[src/rtl/barrel_rotator_pipe.sv]
// barrel_rotator_pipe: two-stage valid/ready pipelined rotator/reverser on a WIDTH-bit word.
//
// Modes (in_mode): 00 rotate left, 01 rotate right, 10 bit-reverse, 11 reverse then rotate left.
// Stage 1 captures the operand, mode and amount on an input transfer. Stage 2 applies the mode
// and registers the result. Fixed 2-cycle latency, one result per cycle when out_ready is held.
//
// Ports:
//   clk, rst_n            rising-edge clock, asynchronous active-low reset
//   in_valid/in_ready     input handshake; in_ready never depends on in_valid
//   in_data, in_mode      operand and operation select
//   in_amt                rotate amount (0..WIDTH-1), ignored for plain reverse
//   out_valid/out_ready   output handshake
//   out_data              registered result
//   out_parity            XOR of out_data, only when ROT_PARITY_EN is defined
//
// Optional feature macro: ROT_PARITY_EN (adds the registered out_parity output).

module barrel_rotator_pipe #(
  parameter int unsigned WIDTH = 8,
  parameter int unsigned AMT_W = $clog2(WIDTH)
) (
  input  logic             clk,
  input  logic             rst_n,
  input  logic             in_valid,
  output logic             in_ready,
  input  logic [WIDTH-1:0] in_data,
  input  logic [1:0]       in_mode,
  input  logic [AMT_W-1:0] in_amt,
  output logic             out_valid,
  input  logic             out_ready,
  output logic [WIDTH-1:0] out_data
`ifdef ROT_PARITY_EN
  ,
  output logic             out_parity
`endif
);

  typedef enum logic [1:0] {
    ModeRotl    = 2'b00,
    ModeRotr    = 2'b01,
    ModeRev     = 2'b10,
    ModeRevRotl = 2'b11
  } mode_e;

  function automatic logic [WIDTH-1:0] rotl(input logic [WIDTH-1:0] d,
                                            input logic [AMT_W-1:0] amt);
    logic [2*WIDTH-1:0] dd;
    dd = {d, d} << amt;
    return dd[2*WIDTH-1:WIDTH];
  endfunction

  function automatic logic [WIDTH-1:0] rotr(input logic [WIDTH-1:0] d,
                                            input logic [AMT_W-1:0] amt);
    logic [2*WIDTH-1:0] dd;
    dd = {d, d} >> amt;
    return dd[WIDTH-1:0];
  endfunction

  function automatic logic [WIDTH-1:0] rev(input logic [WIDTH-1:0] d);
    logic [WIDTH-1:0] r;
    for (int unsigned i = 0; i < WIDTH; i++) begin
      r[i] = d[WIDTH-1-i];
    end
    return r;
  endfunction

  // Stage 1 state
  logic             s1_valid_q;
  logic [WIDTH-1:0] s1_data_q;
  logic [1:0]       s1_mode_q;
  logic [AMT_W-1:0] s1_amt_q;

  // Stage 2 state (drives the outputs directly)
  logic             s2_valid_q;
  logic [WIDTH-1:0] s2_data_q;

  logic             s1_adv;
  logic             s2_adv;
  logic [WIDTH-1:0] result;

  // A stage may load when it is empty or its contents move on this cycle.
  assign s2_adv   = !s2_valid_q || out_ready;
  assign s1_adv   = !s1_valid_q || s2_adv;
  assign in_ready = s1_adv;

  always_comb begin
    result = s1_data_q;
    unique case (mode_e'(s1_mode_q))
      ModeRotl:    result = rotl(s1_data_q, s1_amt_q);
      ModeRotr:    result = rotr(s1_data_q, s1_amt_q);
      ModeRev:     result = rev(s1_data_q);
      ModeRevRotl: result = rotl(rev(s1_data_q), s1_amt_q);
      default:     result = s1_data_q;
    endcase
  end

  always_ff @(posedge clk or negedge rst_n) begin
    if (!rst_n) begin
      s1_valid_q <= 1'b0;
      s1_data_q  <= '0;
      s1_mode_q  <= '0;
      s1_amt_q   <= '0;
    end else if (s1_adv) begin
      s1_valid_q <= in_valid;
      if (in_valid) begin
        s1_data_q <= in_data;
        s1_mode_q <= in_mode;
        s1_amt_q  <= in_amt;
      end
    end
  end

  always_ff @(posedge clk or negedge rst_n) begin
    if (!rst_n) begin
      s2_valid_q <= 1'b0;
      s2_data_q  <= '0;
    end else if (s2_adv) begin
      s2_valid_q <= s1_valid_q;
      if (s1_valid_q) begin
        s2_data_q <= result;
      end
    end
  end

  assign out_valid = s2_valid_q;
  assign out_data  = s2_data_q;

`ifdef ROT_PARITY_EN
  logic parity_q;

  always_ff @(posedge clk or negedge rst_n) begin
    if (!rst_n) begin
      parity_q <= 1'b0;
    end else if (s2_adv && s1_valid_q) begin
      parity_q <= ^result;
    end
  end

  assign out_parity = parity_q;
`endif

endmodule

[config.mk]
export PLATFORM = ihp-sg13g2
export DESIGN_NAME = barrel_rotator_pipe
export DESIGN_NICKNAME = d
export VERILOG_FILES = /design/src/rtl/barrel_rotator_pipe.sv
export SDC_FILE = /design/constraint.sdc
export NUM_CORES = 1
export LEC_CHECK = 0
export BUFFER_PORTS_ARGS = -buffer_cell sg13g2_buf_4
export CAP_MARGIN = 30
export CORE_ASPECT_RATIO = 0.9
export CORE_MARGIN = 20
export CORE_UTILIZATION = 35
export DETAILED_ROUTE_END_ITERATION = 6
export REMOVE_ABC_BUFFERS = 1
export SLEW_MARGIN = 15
export SYNTH_ARGS = -nofsm -noshare
export SYNTH_HDL_FRONTEND = slang
export SYNTH_SLANG_ARGS = --single-unit
[constraint.sdc]
create_clock -name clk -period 1.3 [get_ports clk]
set_input_delay 0.26 -clock clk [delete_from_list [all_inputs] [get_ports clk]]
set_output_delay 0.26 -clock clk [all_outputs]
set_load 0.01 [all_outputs]
==> results.txt, run 1 <==
status - finished, final reports clean
die width - 145 um
Core ar. - 0.00949 mm2
setup slack, reg-to-reg - 80 ps
H-tree levels - 2
Top cell by count, worst path - nand3_1
synth unique cells - 29
cts bufs inserted - 5
Initial DRC Count - 141
Area growth syn-to-layout - 12.2%
Slew @ Worst Pin - 284 ps
die area - 0.0195 mm2
IO Count - 27
via/cell ratio - 6.54
via count - 1641
Leak - 370 nW
dpl cell area - 0.00381 mm2
delay-heaviest family, CP - multiplexers
sequential share of the synthesized area - 32.5%
buffers and inverters on the worst path - 1
share of layout cells above drive strength 1 - 17.1%
Worst EP arrival - 1290 ps
Yosys reg bits - 23
Pins Over Slew Limit - 0
hold-critical path depth - 2
required time worst endpoint - 1370 ps
ant diodes - 0
Worst Min Path Start - in_valid
R2R Path End - out_data[7]
Avg Inst Size Synth - 16.6 um2
warnings from Yosys - 1
critical path's slowest cell - dfrbpq_1
final wirelength - 6570 um
worst ir drop on vdd - 6.74 mV
Critical R2R Launch - s1_mode_q[1]
total power - 0.00247 W
antenna violation net count after detailed routing - 0
Post-Syn Area - 0.00347 mm2
I/O Buffers - 26
placed insts - 245
hold crit path type - input pin to flip-flop
RSZ-0062 raised after global routing - no
largest area contributor in the netlist - dfrbpq_1
Non-Filler Instances - 251
die extent in y - 134 um
Slew headroom - 88.7%
Syn Inst Count - 209
largest cells by area after synthesis - dfrbpq_1, mux2_1, mux4_1
first-pass GRT wire length - 10900 um
initial core utilization - 36.5%
initial antenna violation count - 0
GP Congestion - 0.495
CP Max Fanout - 6
final instance area - 0.00389 mm2
CTS clk-pin slew, worst paths - 50 ps
Remaining Overflow, GRT - 0
Max Fclk - 0.817 GHz
Hold EP - s1_valid_q
slowest stage delay, CP - 250 ps
# Post-CTS Setup Buffers - 0
crit end category - flip-flop
Tmin final - 1220 ps
total negative setup slack - 0 ps
Final Hold Viols - 0
period utilization - 94.2%
Setup violations, final - 0
kind of start point of the critical path - flip-flop
Yosys top cell area share - 32.5%
hpwl dp - 5350 um
MaxCap Viol Count - 0
filler instances - 595
clock skew - 5.45 ps
clk sinks - 23
R2R depth - 6
Setup CP Type - flip-flop to flip-flop
# DRC - 0
# nets final - 269
# Taps - 0
Root Driver - buf_4
TritonCTS clock tree - done
Wirelength per Cell - 26.2 um
crit-path cells - and2_1, buf_1, mux2_1, mux4_1, nand3_1, nand3_1
row cnt - 24
clock latency on the worst-skew pair - 190 ps
vias in the first global route - 1777
largest net degree at the start of global routing - 9
pins over their fanout limit - 0
DR pass1 iterations - 4
clock tree buffer depth - 2
pwr/cell area - 636 mW/mm2
gr usage total - 4.87%
-- synthesized netlist by cell type --
| library cell | instances |
|---|---|
| a21oi_1 | 12 |
| a221oi_1 | 6 |
| a22oi_1 | 1 |
| and2_1 | 20 |
| and3_1 | 2 |
| buf_1 | 7 |
| buf_16 | 2 |
| buf_2 | 6 |
| buf_4 | 2 |
| buf_8 | 1 |
| dfrbpq_1 | 23 |
| inv_1 | 4 |
| inv_2 | 1 |
| mux2_1 | 36 |
| mux2_2 | 1 |
| mux4_1 | 7 |
| nand2_1 | 14 |
| nand2_2 | 1 |
| nand2b_1 | 2 |
| nand3_1 | 25 |
| nand4_1 | 8 |
| nor2_1 | 6 |
| nor2b_1 | 6 |
| nor2b_2 | 1 |
| nor4_1 | 1 |
| nor4_2 | 1 |
| o21ai_1 | 9 |
| or2_1 | 3 |
| xnor2_1 | 1 |
-- metrics by stage --
| stage | hold WS (ps) | utilization (%) | setup slack (ps) |
|---|---|---|---|
| CTS | 221 | 41.0 | 70.5 |
| floorplan | 279 | - | 65.4 |
| finish | 226 | 41.0 | 75.9 |
| global route | 218 | 41.0 | 2.99 |
| detailed placement | 299 | 40.2 | 62.0 |
| global placement | 295 | 40.2 | 65.2 |
-- what timing repair did --
| item | in CTS | in global routing |
|---|---|---|
| hold buffers | 0 | 0 |
| resized for setup | 0 | 1 |
| setup endpoints to repair | 0 | 2 |
-- worst register-to-register path: cells and delay by family (launching register included) --
family / cells / stage delay [ps]
DFF: 1 / 250
muxes: 2 / 390
buffers and inverters: 1 / 140
and+or+nand+nor: 3 / 320
-- cells in the final DEF, fill, tap and decap left out, types with 2 or more instances in the layout --
cell	netlist	routed
a221oi_1	6	6
buf_2	6	7
buf_4	2	31
buf_1	7	21
and2_1	20	20
or2_1	3	3
o21ai_1	9	9
nand2_1	14	14
and3_1	2	2
dfrbpq_1	23	23
nand3_1	25	25
a21oi_1	12	12
nor2b_1	6	6
nand4_1	8	8
mux4_1	7	7
inv_1	4	5
nor2_1	6	6
nand2b_1	2	2
mux2_1	36	36
-- cell type report --
type                            count  area (um2)  share of cell area, %
Clock inverter                      1        5.44                  0.140
Clock buffer                        5        72.6                   1.86
Inverter                            5        29.0                  0.746
Multi-Input combinational cell    163        2060                   53.1
Sequential cell                    23        1130                   29.0
Timing Repair Buffer               54         593                   15.2
-- kinds of logic after synthesis --
family	count (synthesis)	synth area share [%]
buf+inv	23	8.00
xor+xnor	1	0.418
simple gates	90	23.7
mux	44	27.1
compound gates	28	8.31
flops	23	32.5
-- sequential cells by signal, summed over array words and instances, names as in the netlist --
signal      count
out_valid       1
s1_valid_q      1
out_data        8
s1_amt_q        3
s1_mode_q       2
s1_data_q       8
-- worst max path at each step --
stage | end | slack, ps | from | cells past startpoint
2_1_floorplan | out_data[1] | 70 | s1_amt_q[1] | 4
3_3_place_gp | s1_mode_q[0] | 70 | out_ready | 6
3_5_place_dp | s1_mode_q[1] | 60 | out_ready | 6
4_1_cts | out_data[7] | 70 | s1_mode_q[1] | 6
5_1_grt | out_data[3] | 3 | s1_mode_q[1] | 6
6_report | out_data[7] | 80 | s1_mode_q[1] | 6
-- metal layers --
layer | GRT usage (%) | part of all wire [%] | vias to the layer above | routed length, um
Metal4 | 0 | 2.5 | 2 | 163
Metal5 | 0 | 0.30 | - | 20
Metal1 | - | - | 868 | -
Metal3 | 8.21 | 47 | 36 | 3120
Metal2 | 11.7 | 50 | 735 | 3270
-- report_power, final --
group          total, W  internal [W]  switching, W
combinational  0.000937      0.000508      0.000429
sequential      0.00124       0.00114      0.000101
clock          0.000295      0.000144      0.000150
total           0.00247       0.00179      0.000680
Power figures use the tool's default switching activity.
==> run 2, diff against run 1 <==
Settings changed: ABC_AREA set to 1.
==> run 2 against run 1 <==
  * Cell area decreased by 8.3%
  * Synthesized area decreased by 9.2%
  * Clock-buffer cell count unchanged
  * Routed wire length increased by 0.78%
  * Maximum frequency increased by 4.6%
  * Sequential share of layout area increased by 2.6 points
  * Combinational power decreased by 6.9%
  * Clock power increased by 5%
  * Clock skew increased by 0.91 ps
  * Die area decreased by 6.6%
  * Cell count increased by 15%
  * Critical endpoint unchanged
==> results.txt, run 2 <==
status - finished, final reports clean (unchanged)
Metal4 WL - 320 um (was 163 um)
Slew @ Worst Pin - 234 ps (was 284 ps)
Remaining Overflow, GRT - 0 (unchanged)
wl on Metal2 - 3330 um (was 3270 um)
# Post-CTS Setup Buffers - 0 (unchanged)
crit end category - flip-flop (unchanged)
period utilization - 90.0% (was 94.2%)
Setup CP Type - flip-flop to flip-flop (unchanged)
CTS resizes - 0 (unchanged)
I/O Buffers - 26 (unchanged)
vias in the first global route - 1750 (was 1777)
synth cell count leaders - nand3_1, nand2_1, a21oi_1 (was mux2_1, nand3_1, dfrbpq_1)
via count - 1769 (was 1641)
global-route Metal4 utilization - 0.176% (was 0%)
Pins Over Slew Limit - 0 (unchanged)
Post-Place Worst Slack - 145 ps (was 62.0 ps)
Root Driver - buf_4 (unchanged)
antenna violation net count after detailed routing - 0 (unchanged)
Final Util - 41.3% (was 41.0%)
clock latency on the worst-skew pair - 200 ps (was 190 ps)
Syn Inst Count - 246 (was 209)
Logic pwr share - 35.4% (was 37.9%)
Switch Pwr - 0.000744 W (was 0.000680 W)
clock tree buffer depth - 2 (unchanged)
final worst slack - 129 ps (was 75.9 ps)
CTS Hold Bufs - 0 (unchanged)
Post-Syn Area - 0.00315 mm2 (was 0.00347 mm2)
Tmin final - 1170 ps (was 1220 ps)
Slew headroom - 90.7% (was 88.7%)
Yosys top cell area share - 35.8% (was 32.5%)
filler instances - 577 (was 595)
die width - 140 um (was 145 um)
worst ir drop on vdd - 5.52 mV (was 6.74 mV)
Power Internal - 0.00172 W (was 0.00179 W)
Core ar. - 0.00864 mm2 (was 0.00949 mm2)
Clock power frac - 12.5% (was 11.9%)
Metal3 Wirelength - 2970 um (was 3120 um)
synth unique cells - 18 (was 29)
largest net degree at the start of global routing - 9 (unchanged)
required time worst endpoint - 1390 ps (was 1370 ps)
Final Hold Viols - 0 (unchanged)
Hold Slack - 234 ps (was 226 ps)
clock skew - 6.37 ps (was 5.45 ps)
kind of start point of the critical path - flip-flop (unchanged)
total negative setup slack - 0 ps (unchanged)
H-tree levels - 2 (unchanged)
gr usage total - 5.14% (was 4.87%)
first-pass GRT wire length - 10700 um (was 10900 um)
Worst EP arrival - 1260 ps (was 1290 ps)
cts bufs inserted - 5 (unchanged)
pins over their fanout limit - 0 (unchanged)
Max Fclk - 0.854 GHz (was 0.817 GHz)
total power - 0.00246 W (was 0.00247 W)
die extent in y - 130 um (was 134 um)
GP Congestion - 0.496 (was 0.495)
top_reg_cell synth - dfrbpq_1 (unchanged)
hold crit path type - input pin to flip-flop (unchanged)
Metal3 Use GR - 8.52% (was 8.21%)
RSZ-0062 raised after global routing - no (unchanged)
Wirelength per Cell - 23.0 um (was 26.2 um)
IO Count - 27 (unchanged)
via/cell ratio - 6.14 (was 6.54)
Avg Inst Size Synth - 12.8 um2 (was 16.6 um2)
Metal2 Resource Use GR - 12.3% (was 11.7%)
row cnt - 23 (was 24)
largest cells by area after synthesis - dfrbpq_1, nand3_1, nand2_1 (was dfrbpq_1, mux2_1, mux4_1)
Initial DRC Count - 112 (was 141)
CTS clk-pin slew, worst paths - 50 ps (about the same)
ant diodes - 0 (unchanged)
clk sinks - 23 (unchanged)
TritonCTS clock tree - done (unchanged)
Setup violations, final - 0 (unchanged)
DR pass1 iterations - 4 (unchanged)
die area - 0.0182 mm2 (was 0.0195 mm2)
# DRC - 0 (unchanged)
MaxCap Viol Count - 0 (unchanged)
Leak - 328 nW (was 370 nW)
Seq pwr share - 52.0% (was 50.2%)
warnings from Yosys - 1 (unchanged)
initial core utilization - 36.5% (about the same)
share of layout cells above drive strength 1 - 13.9% (was 17.1%)
busiest grt layer - Metal2 (unchanged)
CP Max Fanout - 8 (was 6)
most frequent cells in the layout - nand3_1, nand2_1, buf_4 (was mux2_1, buf_4, nand3_1)
hpwl dp - 5380 um (was 5350 um)
Yosys reg bits - 23 (unchanged)
final wirelength - 6620 um (was 6570 um)
sequential share of the synthesized area - 35.8% (was 32.5%)
initial antenna violation count - 0 (unchanged)
largest area contributor in the netlist - dfrbpq_1 (unchanged)
sw frac - 30.2% (was 27.5%)
Area growth syn-to-layout - 13.2% (was 12.2%)
commonest non-fill, non-tap cell in the layout - nand3_1 (was mux2_1)
# Taps - 0 (unchanged)
# nets final - 306 (was 269)
count leader, synth - nand3_1 (was mux2_1)
pwr/cell area - 690 mW/mm2 (was 636 mW/mm2)
==> run 2: final timing paths <==
check / startpoint / to / slack, ps / cells past startpoint
min in group asynchronous: rst_n / out_valid / 250 / 1
worst max-delay path: s1_amt_q[0] / out_data[7] / 130 / 7
worst max register to register: s1_amt_q[0] / out_data[7] / 130 / 7
max in group asynchronous: rst_n / out_data[5] / 750 / 2
worst min register to register: out_data[6] / out_data[6] / 310 / 2
worst min-delay path: in_data[2] / s1_data_q[2] / 230 / 3
==> run 2: logic make-up (layout without fill, tap and decap cells) <==
group                  count (synthesis)  count (layout)  share of synthesized area (%)
DFF                                   23              23                           35.8
and+or+nand+nor                      154             154                           40.8
muxes                                  5               5                           2.88
buffers and inverters                 24              66                           9.04
AOI/OAI and AO/OA                     40              40                           11.5
==> run 2: per-stage QoR <==
step / area (um2) / std cells
after global routing: 3570 / 288
final: 3570 / 288
after global placement: 3490 / 282
after detailed placement: 3490 / 282
after CTS: 3570 / 288
after floorplan: 2930 / 232
==> run 2: power by group through the flow <==
stage	clock network, W	registers (W)	logic, W
after floorplan	0	0.00130	0.000478
after global placement	0	0.00129	0.000863
after detailed placement	0	0.00129	0.000874
after CTS	0.000322	0.00128	0.000878
after global routing	0.000351	0.00130	0.000980
final	0.000309	0.00128	0.000872
==> run 2: final cells by class <==
cell class / count / area [um2] / area share (%)
clock inverters: 1 / 5.44 / 0.153
repair buffers: 50 / 562 / 15.8
flip-flops and latches: 23 / 1130 / 31.6
inverters: 10 / 61.7 / 1.73
clock buffers: 5 / 72.6 / 2.03
multi-input cells: 199 / 1740 / 48.7
==> run 2: metal layers <==
layer	share of wire, %	vias up
Metal2	50	781
Metal3	45	53
Metal5	0	-
Metal1	-	935
Metal4	4.8	0
==> run 2: critical path: stages, from the launching register on <==
cell and delay, ps:
dfrbpq_1 250, buf_1 130, buf_1 180, nand3_1 180, nand3_1 100, nand3_1 90, nand3_1 50, a21oi_1 60
==> run 3, diff against run 2 <==
Settings changed: BUFFER_PORTS_ARGS -buffer_cell sg13g2_buf_4 to unset, DONT_BUFFER_PORTS set to 1.
==> run 3 against run 2 <==
  * Sequential cell count stayed put
  * Worst setup slack improved by 15 ps
  * Critical endpoint is now out_data[0]
  * Sequential share of layout area up 4.0 points
  * Largest power group unchanged
  * Core utilization down 4.6 points
==> results.txt, run 3 (synthesis gave the netlist of run 2 again) <==
status - finished, final reports clean (unchanged)
Wirelength per Cell - 24.2 um (was 23.0 um)
largest net degree at the start of global routing - 24 (was 9)
# nets final - 278 (was 306)
CTS Hold Bufs - 0 (unchanged)
vias in the first global route - 1618 (was 1750)
gr usage total - 4.87% (was 5.14%)
Metal3 Wirelength - 2930 um (was 2970 um)
CTS clk-pin slew, worst paths - 50 ps (about the same)
share of layout cells above drive strength 1 - 4.62% (was 13.9%)
initial core utilization - 36.5% (unchanged)
hold crit path type - input pin to asynchronous set/reset pin (was input pin to flip-flop)
pwr/cell area - 722 mW/mm2 (was 690 mW/mm2)
clk sinks - 23 (unchanged)
most frequent cells in the layout - nand3_1, nand2_1, a21oi_1 (was nand3_1, nand2_1, buf_4)
Slew headroom - 90.1% (was 90.7%)
initial antenna violation count - 0 (unchanged)
Area growth syn-to-layout - 0.519% (was 13.2%)
IO Count - 27 (unchanged)
first-pass GRT wire length - 10200 um (was 10700 um)
die area - 0.0182 mm2 (unchanged)
required time worst endpoint - 1380 ps (was 1390 ps)
# Post-CTS Setup Buffers - 0 (unchanged)
via count - 1698 (was 1769)
Remaining Overflow, GRT - 0 (unchanged)
DR pass1 iterations - 4 (unchanged)
Initial DRC Count - 147 (was 112)
H-tree levels - 2 (unchanged)
Tmin final - 1160 ps (was 1170 ps)
GP Congestion - 0.480 (was 0.496)
total negative setup slack - 0 ps (unchanged)
period utilization - 88.9% (was 90.0%)
# Taps - 0 (unchanged)
row cnt - 23 (unchanged)
worst ir drop on vdd - 8.74 mV (was 5.52 mV)
Root Driver - buf_4 (unchanged)
MaxCap Viol Count - 0 (unchanged)
area of the multi-input gates - 0.00174 mm2 (unchanged)
Pins Over Slew Limit - 0 (unchanged)
RSZ-0062 raised after global routing - no (unchanged)
setup slack, reg-to-reg - 140 ps (was 130 ps)
ant diodes - 0 (unchanged)
filler instances - 579 (was 577)
crit end category - flip-flop (unchanged)
antenna violation net count after detailed routing - 0 (unchanged)
CTS resizes - 0 (unchanged)
Metal4 WL - 243 um (was 320 um)
I/O Buffers - 0 (was 26)
die width - 140 um (unchanged)
clock latency on the worst-skew pair - 190 ps (was 200 ps)
Max Fclk - 0.865 GHz (was 0.854 GHz)
final worst slack - 145 ps (was 129 ps)
wl on Metal2 - 3130 um (was 3330 um)
via/cell ratio - 6.53 (was 6.14)
Core ar. - 0.00864 mm2 (unchanged)
Final Hold Viols - 0 (unchanged)
Setup violations, final - 0 (unchanged)
Setup CP Type - flip-flop to flip-flop (unchanged)
Worst EP arrival - 1240 ps (was 1260 ps)
hpwl dp - 5050 um (was 5380 um)
die extent in y - 130 um (unchanged)
Leak - 351 nW (was 328 nW)
cts bufs inserted - 5 (unchanged)
clock tree buffer depth - 2 (unchanged)
commonest non-fill, non-tap cell in the layout - nand3_1 (unchanged)
# DRC - 0 (unchanged)
clock skew - 7.42 ps (was 6.37 ps)
register area - 0.00113 mm2 (unchanged)
final wirelength - 6300 um (was 6620 um)
pins over their fanout limit - 0 (unchanged)
CP Max Fanout - 8 (unchanged)
Final Util - 36.7% (was 41.3%)
kind of start point of the critical path - flip-flop (unchanged)
TritonCTS clock tree - done (unchanged)
Slew @ Worst Pin - 249 ps (was 234 ps)
Post-Place Worst Slack - 174 ps (was 145 ps)
run 3: layout make-up:
class,instances,area share [%]
clock inverter,1,0.172
clock buffer,5,2.29
multi-input combinational,199,54.9
inverter,10,1.95
sequential,23,35.6
timing repair buffer,22,5.10
run 3: final timing paths:
| path | startpoint | depth (start not counted) | to |
|---|---|---|---|
| worst max-delay path | s1_mode_q[0] | 8 | out_data[0] |
| worst min-delay path | rst_n | 0 | out_data[0] |
| worst max register to register | s1_mode_q[0] | 8 | out_data[0] |
| worst min register to register | s1_valid_q | 2 | out_valid |
| max in group asynchronous | rst_n | 0 | s1_data_q[4] |
| min in group clk | in_data[2] | 2 | s1_data_q[2] |
run 3: critical path, stage by stage (launching register included):
cell	delay (ps)
dfrbpq_1	210
buf_1	170
nand2_2	160
nand2_1	80
nand3_1	110
nand3_1	90
nand3_1	90
nand3_1	70
a21oi_1	70
run 3: stage by stage:
| stage | instances | instance area (um2) | total power (W) | hold WS, ps |
|---|---|---|---|---|
| 6_report | 260 | 3170 | 0.00229 | 160 |
| 5_1_grt | 260 | 3170 | 0.00244 | 154 |
| 4_1_cts | 260 | 3170 | 0.00231 | 168 |
| 3_5_place_dp | 254 | 3090 | 0.00199 | 324 |
| 3_3_place_gp | 254 | 3090 | 0.00198 | 318 |
| 2_1_floorplan | 232 | 2930 | 0.00178 | 306 |
run 3: where the power goes:
part / internal [W] / total [W] / switching [W]
Combinational: 0.000264 / 0.000665 / 0.000400
Clock: 0.000144 / 0.000311 / 0.000166
Sequential: 0.00117 / 0.00131 / 0.000140
run 3: per-layer routing:
layer | vias up | GRT usage, % | share of wire [%]
Metal1 | 877 | - | -
Metal2 | 761 | 11.9 | 50
Metal3 | 60 | 8.05 | 47
Metal4 | 0 | 0 | 3.9
Metal5 | - | 0 | 0
